File: src/rtl/nibble_serial_adder_pkg.sv
// Shared types and helpers for the nibble-serial adder: FSM encoding, slice width,
// and the bit-level ripple and overflow functions used by the datapath.
package nibble_serial_adder_pkg;

    typedef enum logic [1:0] {
        IDLE = 2'd0,
        BUSY = 2'd1,
        DONE = 2'd2
    } state_t;

    localparam int NIBBLE_W = 4;

    // Bit-by-bit ripple add of one nibble; returns {carry, sum}.
    function automatic logic [NIBBLE_W:0] ripple_add(
        input logic [NIBBLE_W-1:0] x,
        input logic [NIBBLE_W-1:0] y,
        input logic                ci
    );
        logic                c;
        logic [NIBBLE_W-1:0] s;
        c = ci;
        s = {NIBBLE_W{1'b0}};
        for (int i = 0; i < NIBBLE_W; i++) begin
            s[i] = x[i] ^ y[i] ^ c;
            c    = (x[i] & y[i]) | (c & (x[i] ^ y[i]));
        end
        return {c, s};
    endfunction

    // Signed overflow: operands agree in sign but the result does not.
    function automatic logic calc_ovf(
        input logic a_msb,
        input logic b_msb,
        input logic s_msb
    );
        return (a_msb == b_msb) && (s_msb != a_msb);
    endfunction

endpackage

File: src/rtl/nibble_serial_adder_csa.sv
// 4-bit carry-select adder slice: both carry-in cases are precomputed by two
// ripple adders and the real carry-in picks one.
module csa_4
    import nibble_serial_adder_pkg::*;
(
    input  logic [NIBBLE_W-1:0] A,
    input  logic [NIBBLE_W-1:0] B,
    input  logic                c_in,
    output logic [NIBBLE_W-1:0] sum,
    output logic                c_out
);

    logic [NIBBLE_W:0] res0_s;
    logic [NIBBLE_W:0] res1_s;

    // Speculative ripple results for carry-in 0 and 1.
    always_comb begin
        res0_s = ripple_add(A, B, 1'b0);
        res1_s = ripple_add(A, B, 1'b1);
    end

    // Carry-in selects the precomputed result.
    always_comb begin
        if (c_in) begin
            sum   = res1_s[NIBBLE_W-1:0];
            c_out = res1_s[NIBBLE_W];
        end else begin
            sum   = res0_s[NIBBLE_W-1:0];
            c_out = res0_s[NIBBLE_W];
        end
    end

endmodule

File: src/rtl/nibble_serial_adder.sv
// Nibble-serial add/subtract: operands are captured once, then consumed four bits
// per cycle through a single carry-select slice; the result is held until taken.
module nibble_serial_adder
    import nibble_serial_adder_pkg::*;
#(
    parameter int WIDTH = 16
) (
    input  logic             clk,
    input  logic             rst_n,
    input  logic             in_valid,
    output logic             in_ready,
    input  logic [WIDTH-1:0] a,
    input  logic [WIDTH-1:0] b,
    input  logic             sub,
    output logic             out_valid,
    input  logic             out_ready,
    output logic [WIDTH-1:0] sum,
    output logic             c_out,
    output logic             ovf
);

    localparam int NIB    = WIDTH / 4;
    localparam int STEP_W = $clog2(NIB);
    localparam logic [STEP_W-1:0] STEP_ONE  = STEP_W'(1);
    localparam logic [STEP_W-1:0] LAST_STEP = STEP_W'(NIB - 1);

    state_t              state_r;
    state_t              state_nxt_s;
    logic [WIDTH-1:0]    a_sh_r;
    logic [WIDTH-1:0]    b_sh_r;
    logic [WIDTH-1:0]    res_r;
    logic                carry_r;
    logic                sub_r;
    logic [STEP_W-1:0]   step_r;
    logic                c_out_r;
    logic                ovf_r;
    logic                last_step_s;
    logic                slice_cin_s;
    logic [NIBBLE_W-1:0] slice_sum_s;
    logic                slice_c_s;

    assign in_ready  = (state_r == IDLE);
    assign out_valid = (state_r == DONE);
    assign sum       = res_r;
    assign c_out     = c_out_r;
    assign ovf       = ovf_r;

    // Step decode and slice carry-in; the first step takes the subtract flag directly.
    always_comb begin
        last_step_s = (step_r == LAST_STEP);
        if (step_r == {STEP_W{1'b0}}) begin
            slice_cin_s = sub_r;
        end else begin
            slice_cin_s = carry_r;
        end
    end

    csa_4 u_slice (
        .A     (a_sh_r[NIBBLE_W-1:0]),
        .B     (b_sh_r[NIBBLE_W-1:0]),
        .c_in  (slice_cin_s),
        .sum   (slice_sum_s),
        .c_out (slice_c_s)
    );

    // FSM state register.
    always_ff @(posedge clk or negedge rst_n) begin
        if (!rst_n) begin
            state_r <= IDLE;
        end else begin
            state_r <= state_nxt_s;
        end
    end

    // FSM next-state logic: accept in IDLE, run NIB steps, hold DONE until taken.
    always_comb begin
        state_nxt_s = state_r;
        case (state_r)
            IDLE: begin
                if (in_valid) begin
                    state_nxt_s = BUSY;
                end else begin
                    state_nxt_s = IDLE;
                end
            end
            BUSY: begin
                if (last_step_s) begin
                    state_nxt_s = DONE;
                end else begin
                    state_nxt_s = BUSY;
                end
            end
            DONE: begin
                if (out_ready) begin
                    state_nxt_s = IDLE;
                end else begin
                    state_nxt_s = DONE;
                end
            end
            default: state_nxt_s = IDLE;
        endcase
    end

    // Operand capture, per-step shifting, and final flag registration.
    always_ff @(posedge clk or negedge rst_n) begin
        if (!rst_n) begin
            a_sh_r  <= {WIDTH{1'b0}};
            b_sh_r  <= {WIDTH{1'b0}};
            res_r   <= {WIDTH{1'b0}};
            carry_r <= 1'b0;
            sub_r   <= 1'b0;
            step_r  <= {STEP_W{1'b0}};
            c_out_r <= 1'b0;
            ovf_r   <= 1'b0;
        end else begin
            case (state_r)
                IDLE: begin
                    if (in_valid) begin
                        a_sh_r  <= a;
                        b_sh_r  <= b ^ {WIDTH{sub}};
                        sub_r   <= sub;
                        carry_r <= sub;
                        step_r  <= {STEP_W{1'b0}};
                    end
                end
                BUSY: begin
                    a_sh_r  <= {{NIBBLE_W{1'b0}}, a_sh_r[WIDTH-1:NIBBLE_W]};
                    b_sh_r  <= {{NIBBLE_W{1'b0}}, b_sh_r[WIDTH-1:NIBBLE_W]};
                    res_r   <= {slice_sum_s, res_r[WIDTH-1:NIBBLE_W]};
                    carry_r <= slice_c_s;
                    // Counter parks on the last step so it never wraps mid-operation.
                    if (last_step_s) begin
                        c_out_r <= slice_c_s;
                        ovf_r   <= calc_ovf(a_sh_r[NIBBLE_W-1], b_sh_r[NIBBLE_W-1],
                                            slice_sum_s[NIBBLE_W-1]);
                    end else begin
                        step_r  <= step_r + STEP_ONE;
                    end
                end
                default: begin
                    carry_r <= carry_r;
                end
            endcase
        end
    end

endmodule

File: config.mk
export PLATFORM = ihp-sg13g2
export DESIGN_NAME = nibble_serial_adder
export DESIGN_NICKNAME = d
export VERILOG_FILES = /design/src/rtl/nibble_serial_adder_pkg.sv /design/src/rtl/nibble_serial_adder_csa.sv /design/src/rtl/nibble_serial_adder.sv
export SDC_FILE = /design/constraint.sdc
export NUM_CORES = 1
export LEC_CHECK = 0
export BUFFER_PORTS_ARGS = -buffer_cell sg13g2_buf_1
export CAP_MARGIN = 40
export CELL_PAD_IN_SITES_DETAIL_PLACEMENT = 1
export CELL_PAD_IN_SITES_GLOBAL_PLACEMENT = 2
export CORE_UTILIZATION = 41
export CTS_CLUSTER_DIAMETER = 100
export DETAILED_ROUTE_END_ITERATION = 10
export PLACE_DENSITY_LB_ADDON = 0.08
export SLEW_MARGIN = 20
export SYNTH_ARGS = -nofsm -noshare
export SYNTH_HDL_FRONTEND = slang
export SYNTH_HIERARCHICAL = 1
export SYNTH_SLANG_ARGS = --single-unit
File: constraint.sdc
create_clock -name clk -period 2.1 [get_ports clk]
set_input_delay 0.42 -clock clk [delete_from_list [all_inputs] [get_ports clk]]
set_output_delay 0.42 -clock clk [all_outputs]
set_load 0.02 [all_outputs]
==> reports/qor.csv, run 1 <==
stage,metric,value,unit
layout,area_delta_synth_final,10.94,%
global_routing,gr-usage-all-layers,6.022,%
global_routing,antenna_found_initial,0,
power,peakVddDrop,5.313,mV
sta,fin_tns_setup,0,ps
sta,setup_viol,0,
clock_tree,h-tree-depth,3,
global_routing,grt_pass1_vias,2256,
synthesis,synthFlopType,dfrbpq_1,
worst_hold_path,hold_depth,2,
critical_path,cpMostUsedCell,o21ai_1,
critical_path,max_stage_delay,220,ps
global_routing,grt-busiest-layer,Metal2,
synthesis,ys_types,24,
synthesis,avgSynthCellArea,18.91,sq um
global_routing,grt_max_degree,9,
critical_path,r2r-end,ovf$_DFFE_PN0P_,
placement,routabilityCongestion,0.4752,
sta,worst_slack,601.0,ps
synthesis,synthMuxAreaShare,7.632,%
synthesis,ys_seq_area_share,54.95,%
placement,dp_slack,622.5,ps
sta,drv_fanout,0,
power,p_per_area,766.5,nW/um^2
drt,ant_nets,0,
drt,firstDrtPassIters,4,
worst_hold_path,hp-class,flip-flop to flip-flop,
floorplanning,nWellTaps,0,
sta,rsz0062_at_grt,false,
critical_path,rrSetupSlack,600,ps
power,p_leak,378.7,nW
placement,dpl.hpwl,7.032,mm
floorplanning,coreArea,11630,sq um
critical_path,required,2220,ps
global_routing,metal4_usage,0,%
drt,wl_per_cell,26.27,um
clock_tree,numCtsBuffers,9,
layout,num_antenna_cells,0,
clock_tree,post_cts_resized,0,
sta,finalClockSkew,6.806,ps
critical_path,cp_top_family,compound AO/OA/AOI/OAI gates,
sta,timing.fmax,667.1,MHz
layout,nets,381,
critical_path,crit_slowest_cell,dfrbpq_1,
synthesis,synth_common_cells,"o21ai_1 (62), dfrbpq_1 (56), a22oi_1 (27)",
job,drv_cap,0,
floorplanning,die_w,145.4,um
placement,io_buffers,56,
synthesis,synth_compound_area_share,17.61,%
drt,drc,0,
global_routing,metal3_usage,9.184,%
synthesis,yosys.area_share.simple,6.397,%
critical_path,critPathKind,flip-flop to flip-flop,
sta,final-hold-violation-count,0,
sta,fin_crit,1499,ps
synthesis,ys_seq_elements,56,
critical_path,cp_max_fo,5,
floorplanning,fp.dieH,145.4,um
clock_tree,clockBufferDepth,2,
sta,tightest_slew,301.4,ps
drt,first_iter_violations,105,
drt,wirelength,8.984,mm
global_routing,grt-ovfl-total,0,
drt,viasPerCell,5.953,
synthesis,syn_nets,301,
synthesis,mappedNetlistArea,4993,sq um
floorplanning,num_rows,28,
synthesis,syn_inst,264,
synthesis,synth_comb_area_leader,compound AO/OA/AOI/OAI gates,
floorplanning,num_io_pins,57,
clock_tree,root_buffer,buf_4,
critical_path,ff2ff_path_depth,10,
layout,drive_above_1_share,4.971,%
drt,num_vias,2036,
synthesis,synth_top_area_cell,dfrbpq_1,
clock_tree,path_clk_slew,50,ps
sta,drv_slew,0,
global_routing,metal2_usage,15.72,%
critical_path,critPathBufInv,0,
worst_hold_path,hold-path-endpoint,b_sh_r[14]$_DFFE_PN0P_,
status,outcome,completed,
synthesis,synthXorXnorAreaFrac,6.978,%
synthesis,yosysWarnings,4,
clock_tree,insertion_delay,230,ps
floorplanning,start_util,42.92,%
clock_tree,cts_hold_buf,0,
sta,slew_headroom,87.98,%
clock_tree,cts_tree,done,
critical_path,cp-end-kind,flip-flop,
synthesis,synthTopCellsByArea,"dfrbpq_1 (55%), o21ai_1 (11%), mux2_1 (7.6%)",
synthesis,synth_top_area_share,54.95,%
worst_hold_path,hold_start,b_sh_r[14]$_DFFE_PN0P_,
floorplanning,die_area,21130,sq um
critical_path,cp-start-kind,flip-flop,
critical_path,r2r_start,step_r[0]$_DFFE_PN0P_,
clock_tree,clock_sinks,56,
critical_path,critPathArrivalTime,1620,ps
critical_path,path_cells,nor2_1 > mux2_1 > o21ai_1 > a21oi_2 > o21ai_1 > nand2_1 > xnor2_1 > nand3b_1 > o21ai_1 > mux2_1,
clock_tree,cts_setup_buffers,0,
global_routing,grt_pass1_wl,14.52,mm
synthesis,post-synth-top-count-cell,o21ai_1,
sta,fin_crit_sh,71.38,%
-- state kept, by name (all words and copies together), names as in the netlist --
register / cells
a_sh_r: 16
b_sh_r: 16
sum: 16
state_r: 2
step_r: 2
c_out: 1
carry_r: 1
ovf: 1
sub_r: 1
-- worst max-delay path by stage --
stage                                      from  cells after the start  slack, ps         endpoint
after floorplan           step_r[0]$_DFFE_PN0P_                     10        750  ovf$_DFFE_PN0P_
after global placement    step_r[0]$_DFFE_PN0P_                     10        680  ovf$_DFFE_PN0P_
after detailed placement  step_r[0]$_DFFE_PN0P_                     10        620  ovf$_DFFE_PN0P_
after CTS                 step_r[0]$_DFFE_PN0P_                     10        600  ovf$_DFFE_PN0P_
after global routing      step_r[0]$_DFFE_PN0P_                     10        470  ovf$_DFFE_PN0P_
final                     step_r[0]$_DFFE_PN0P_                     10        600  ovf$_DFFE_PN0P_
-- report_power, final --
part	switching (mW)	internal [mW]	total [mW]
Clock	0.215	0.158	0.373
Sequential	0.226	2.16	2.39
Combinational	0.784	0.699	1.48
Total	1.22	3.02	4.25
-- tightest hold or removal path, cell delays in order, from the launching register on --
cell and delay [ps]:
dfrbpq_1 180, o21ai_1 40, o21ai_1 40
-- per-layer routing --
metal	vias to the layer above	routed length, um
Metal5	-	0
Metal4	0	146
Metal3	29	3916
Metal2	888	4921
Metal1	1119	-
-- layout by cell type (no fill, tap or decap), types with 2 or more instances in the layout --
cell	instances
nand2b_1	14
a22oi_1	27
nand2_1	6
buf_1	84
buf_4	9
and2_1	3
xnor2_1	11
buf_2	3
mux2_1	21
o21ai_1	62
dfrbpq_1	56
or2_1	2
inv_1	17
nor2_1	5
xor2_1	13
nor2b_2	2
-- per-stage QoR --
step | power (mW) | instances | cell area, sq um | hold slack, ps | util (%)
floorplan | 3.576 | 264 | 4993 | 267.4 | -
global placement | 3.884 | 333 | 5409 | 281.7 | 46.49
detailed placement | 3.921 | 333 | 5409 | 286.7 | 46.49
CTS | 4.303 | 342 | 5539 | 301.6 | 47.61
global route | 4.536 | 342 | 5539 | 318.7 | 47.61
finish | 4.246 | 342 | 5539 | 295.8 | 47.61
-- cell type report --
type / instances / area, sq um
clock buffer: 9 / 130.6
sequential: 56 / 2743
timing repair buffer: 87 / 636.9
multi-input combinational: 172 / 1929
fill: 785 / 6095
inverter: 18 / 99.79
-- cell families after synthesis --
| family | Yosys count |
|---|---|
| AO/OA/AOI/OAI | 91 |
| flip-flops | 56 |
| AND/OR/NAND/NOR | 36 |
| buffers and inverters | 36 |
| XOR/XNOR | 24 |
| multiplexers | 21 |
(Power assumes the default switching activity.)
==> inputs of run 2 (changes only) <==
ABC_AREA = 1   (was unset)
CORE_UTILIZATION = 36   (was 41)
clock period = 1.45 ns   (was 2.1 ns; I/O delays follow)
==> run 2 against run 1 <==
Net effect:
- combinational power rose by 24%
- sequential power rose by 38%
- die area rose by 9.9%
- clock power increased by 44%
- total power up 33%
- via count is 4.0% higher
- final area increased by 1.1%
- non-clock buffer count is 2 higher
- clock skew is 4.1 ps lower
- largest cell class unchanged
- final cell count up 13%
- global-route usage down 0.61 points
- largest power group unchanged
- area after synthesis shrank 0.69%
==> reports/qor.csv, run 2 <==
stage,metric,value,unit
status,outcome,completed,
drt,viasPerCell,5.484,
floorplanning,start_util,37.49,%
placement,placed_cells,376,
synthesis,avgSynthCellArea,16.31,sq um
drt,firstDrtPassIters,4,
layout,num-fill-cells,959,
synthesis,syn_nets,341,
critical_path,max_stage_delay,190,ps
worst_hold_path,hp-class,input port to flip-flop,
drt,wirelength,8.907,mm
placement,routabilityCongestion,0.4799,
critical_path,required,1570,ps
floorplanning,fp.dieH,152.4,um
sta,rsz0062_at_grt,false,
clock_tree,path_clk_slew,50,ps
drt,wl_per_cell,23.08,um
critical_path,crit_slowest_cell,dfrbpq_2,
synthesis,synth_top_area_share,55.32,%
worst_hold_path,hold_start,a[15],
synthesis,post-synth-top-count-cell,nand2_1,
layout,nets,425,
floorplanning,nWellTaps,0,
clock_tree,insertion_delay,230,ps
placement,io_buffers,56,
critical_path,worstSetupStartpoint,step_r[0]$_DFFE_PN0P_,
drt,drc,0,
clock_tree,cts_hold_buf,0,
sta,final-hold-violation-count,0,
synthesis,synthTopCellsByArea,"dfrbpq_1 (55%), nand2_1 (14%), nand3_1 (9.9%)",
floorplanning,num_io_pins,57,
sta,fin_crit_sh,90.08,%
placement,dp_slack,99.41,ps
clock_tree,h-tree-depth,3,
sta,slew_headroom,87.25,%
layout,area_delta_synth_final,12.99,%
layout,num_antenna_cells,0,
global_routing,gr-usage-all-layers,5.408,%
power,p_leak,462.7,nW
drt,wl_metal3,3.866,mm
drt,num_vias,2117,
drt,ant_nets,0,
synthesis,ys_seq_elements,56,
power,peakVddDrop,8.626,mV
global_routing,grt-ovfl-total,0,
synthesis,synthFlopType,dfrbpq_1,
floorplanning,die_area,23220,sq um
drt,first_iter_violations,61,
sta,finalClockSkew,2.717,ps
clock_tree,numCtsBuffers,9,
global_routing,grt_pass1_vias,2348,
critical_path,r2r_start,step_r[0]$_DFFE_PN0P_,
drt,route.layer.metal2.wl,5.031,mm
layout,layout_commonest_cell,nand2_1,
sta,tightest_slew,319.6,ps
clock_tree,clockBufferDepth,2,
synthesis,syn_inst,304,
sta,fin_tns_setup,0,ps
power,p_per_area,1011,nW/um^2
global_routing,antenna_found_initial,0,
critical_path,cp-end-kind,flip-flop,
layout,drive_above_1_share,7.513,%
critical_path,cp_top_family,simple AND/OR/NAND/NOR gates,
global_routing,grt_pass1_wl,14.45,mm
clock_tree,cts_tree,done,
job,drv_cap,0,
placement,dpl.hpwl,7.185,mm
synthesis,mappedNetlistArea,4959,sq um
synthesis,yosysWarnings,4,
sta,drv_slew,0,
clock_tree,root_buffer,buf_4,
sta,fin_crit,1306,ps
clock_tree,clock_sinks,56,
sta,timing.fmax,765.6,MHz
floorplanning,num_rows,30,
global_routing,grt_max_degree,9,
layout,most-common-layout-cells,"nand2_1 (91), buf_1 (83), dfrbpq_1 (55)",
floorplanning,coreArea,13230,sq um
critical_path,critPathKind,flip-flop to flip-flop,
critical_path,critPathBufInv,3,
critical_path,cp_max_fo,3,
sta,drv_fanout,0,
critical_path,cp-start-kind,flip-flop,
critical_path,path_cells,inv_1 > nand2_2 > o21ai_1 > inv_4 > o21ai_1 > nand2_1 > nand2_2 > nand2_2 > nand3_1 > nand2_2 > inv_2 > nand3_1 > nand2_1 > nand2_1 > nand2_1,
synthesis,synth_common_cells,"nand2_1 (93), dfrbpq_1 (56), nand3_1 (54)",
synthesis,synth_top_area_cell,dfrbpq_1,
critical_path,critPathArrivalTime,1420,ps
layout,stdcell_count,386,
synthesis,ys_seq_area_share,55.32,%
sta,setup_viol,0,
drt,metal4_length,9,um
sta,worst_slack,143.8,ps
synthesis,ys_types,19,
floorplanning,die_w,152.4,um
run 2: cell count changes after synthesis, moves of 4 or more:
cell | before | now
nand2_1 | 6 | 93
a22oi_1 | 27 | 0
o21ai_1 | 62 | 25
mux2_1 | 21 | 5
xor2_1 | 13 | 17
nand2b_1 | 14 | 1
nand3_1 | 1 | 54
xnor2_1 | 11 | 5
nand2_2 | 1 | 5
run 2: path summary, 6_finish.rpt:
| kind | endpoint | slack, ps | cells past startpoint |
|---|---|---|---|
| setup reg to reg | ovf$_DFFE_PN0P_ | 140 | 15 |
| max in group asynchronous | b_sh_r[13]$_DFFE_PN0P_ | 700 | 3 |
| hold reg to reg | b_sh_r[13]$_DFFE_PN0P_ | 290 | 2 |
| setup / recovery | ovf$_DFFE_PN0P_ | 140 | 15 |
| hold / removal | a_sh_r[15]$_DFFE_PN0P_ | 220 | 3 |
| min in group asynchronous | a_sh_r[3]$_DFFE_PN0P_ | 420 | 1 |
run 2: per-layer routing:
metal	GRT usage (%)	share of wire (%)
Metal5	0	0
Metal4	0	0.10
Metal3	8.579	43
Metal2	13.65	56
run 2: what timing repair did:
action / in CTS / in global routing
setup buffers: 0 / 1
setup endpoints to repair: 0 / 1
gates resized for setup: 0 / 4
run 2: final cells by class:
| cell class | count | area [sq um] | area share (%) |
|---|---|---|---|
| repair buffers | 89 | 671.3 | 11.98 |
| inverters | 19 | 112.5 | 2.008 |
| clock buffers | 9 | 130.6 | 2.332 |
| multi-input cells | 213 | 1943 | 34.68 |
| flip-flops and latches | 56 | 2745 | 49.00 |
run 2: worst register-to-register path, delay by kind of cell (launching register included):
family | cells | stage delay, ps
AO/OA/AOI/OAI | 2 | 290
buffers and inverters | 3 | 140
flip-flops | 1 | 190
AND/OR/NAND/NOR | 10 | 580
run 2: kinds of logic after synthesis:
| group | synth area share (%) |
|---|---|
| DFF | 55.32 |
| buffers and inverters | 5.635 |
| muxes | 1.829 |
| and+or+nand+nor | 26.20 |
| AOI/OAI and AO/OA | 4.574 |
| xor gates and xnor gates | 6.440 |
run 2: metrics by stage:
step           hold WS (ps)  cell area (sq um)  util (%)  total power, mW
2_1_floorplan         267.6               4959         -            4.637
3_3_place_gp          278.4               5454     41.23            5.161
3_5_place_dp          282.3               5454     41.23            5.192
4_1_cts               213.4               5585     42.22            5.735
5_1_grt               204.5               5603     42.36            6.092
6_report              223.2               5603     42.36            5.666
run 2: where the power goes:
group	internal [mW]	switching, mW
registers	3.05	0.253
clock network	0.229	0.306
logic	0.713	1.12
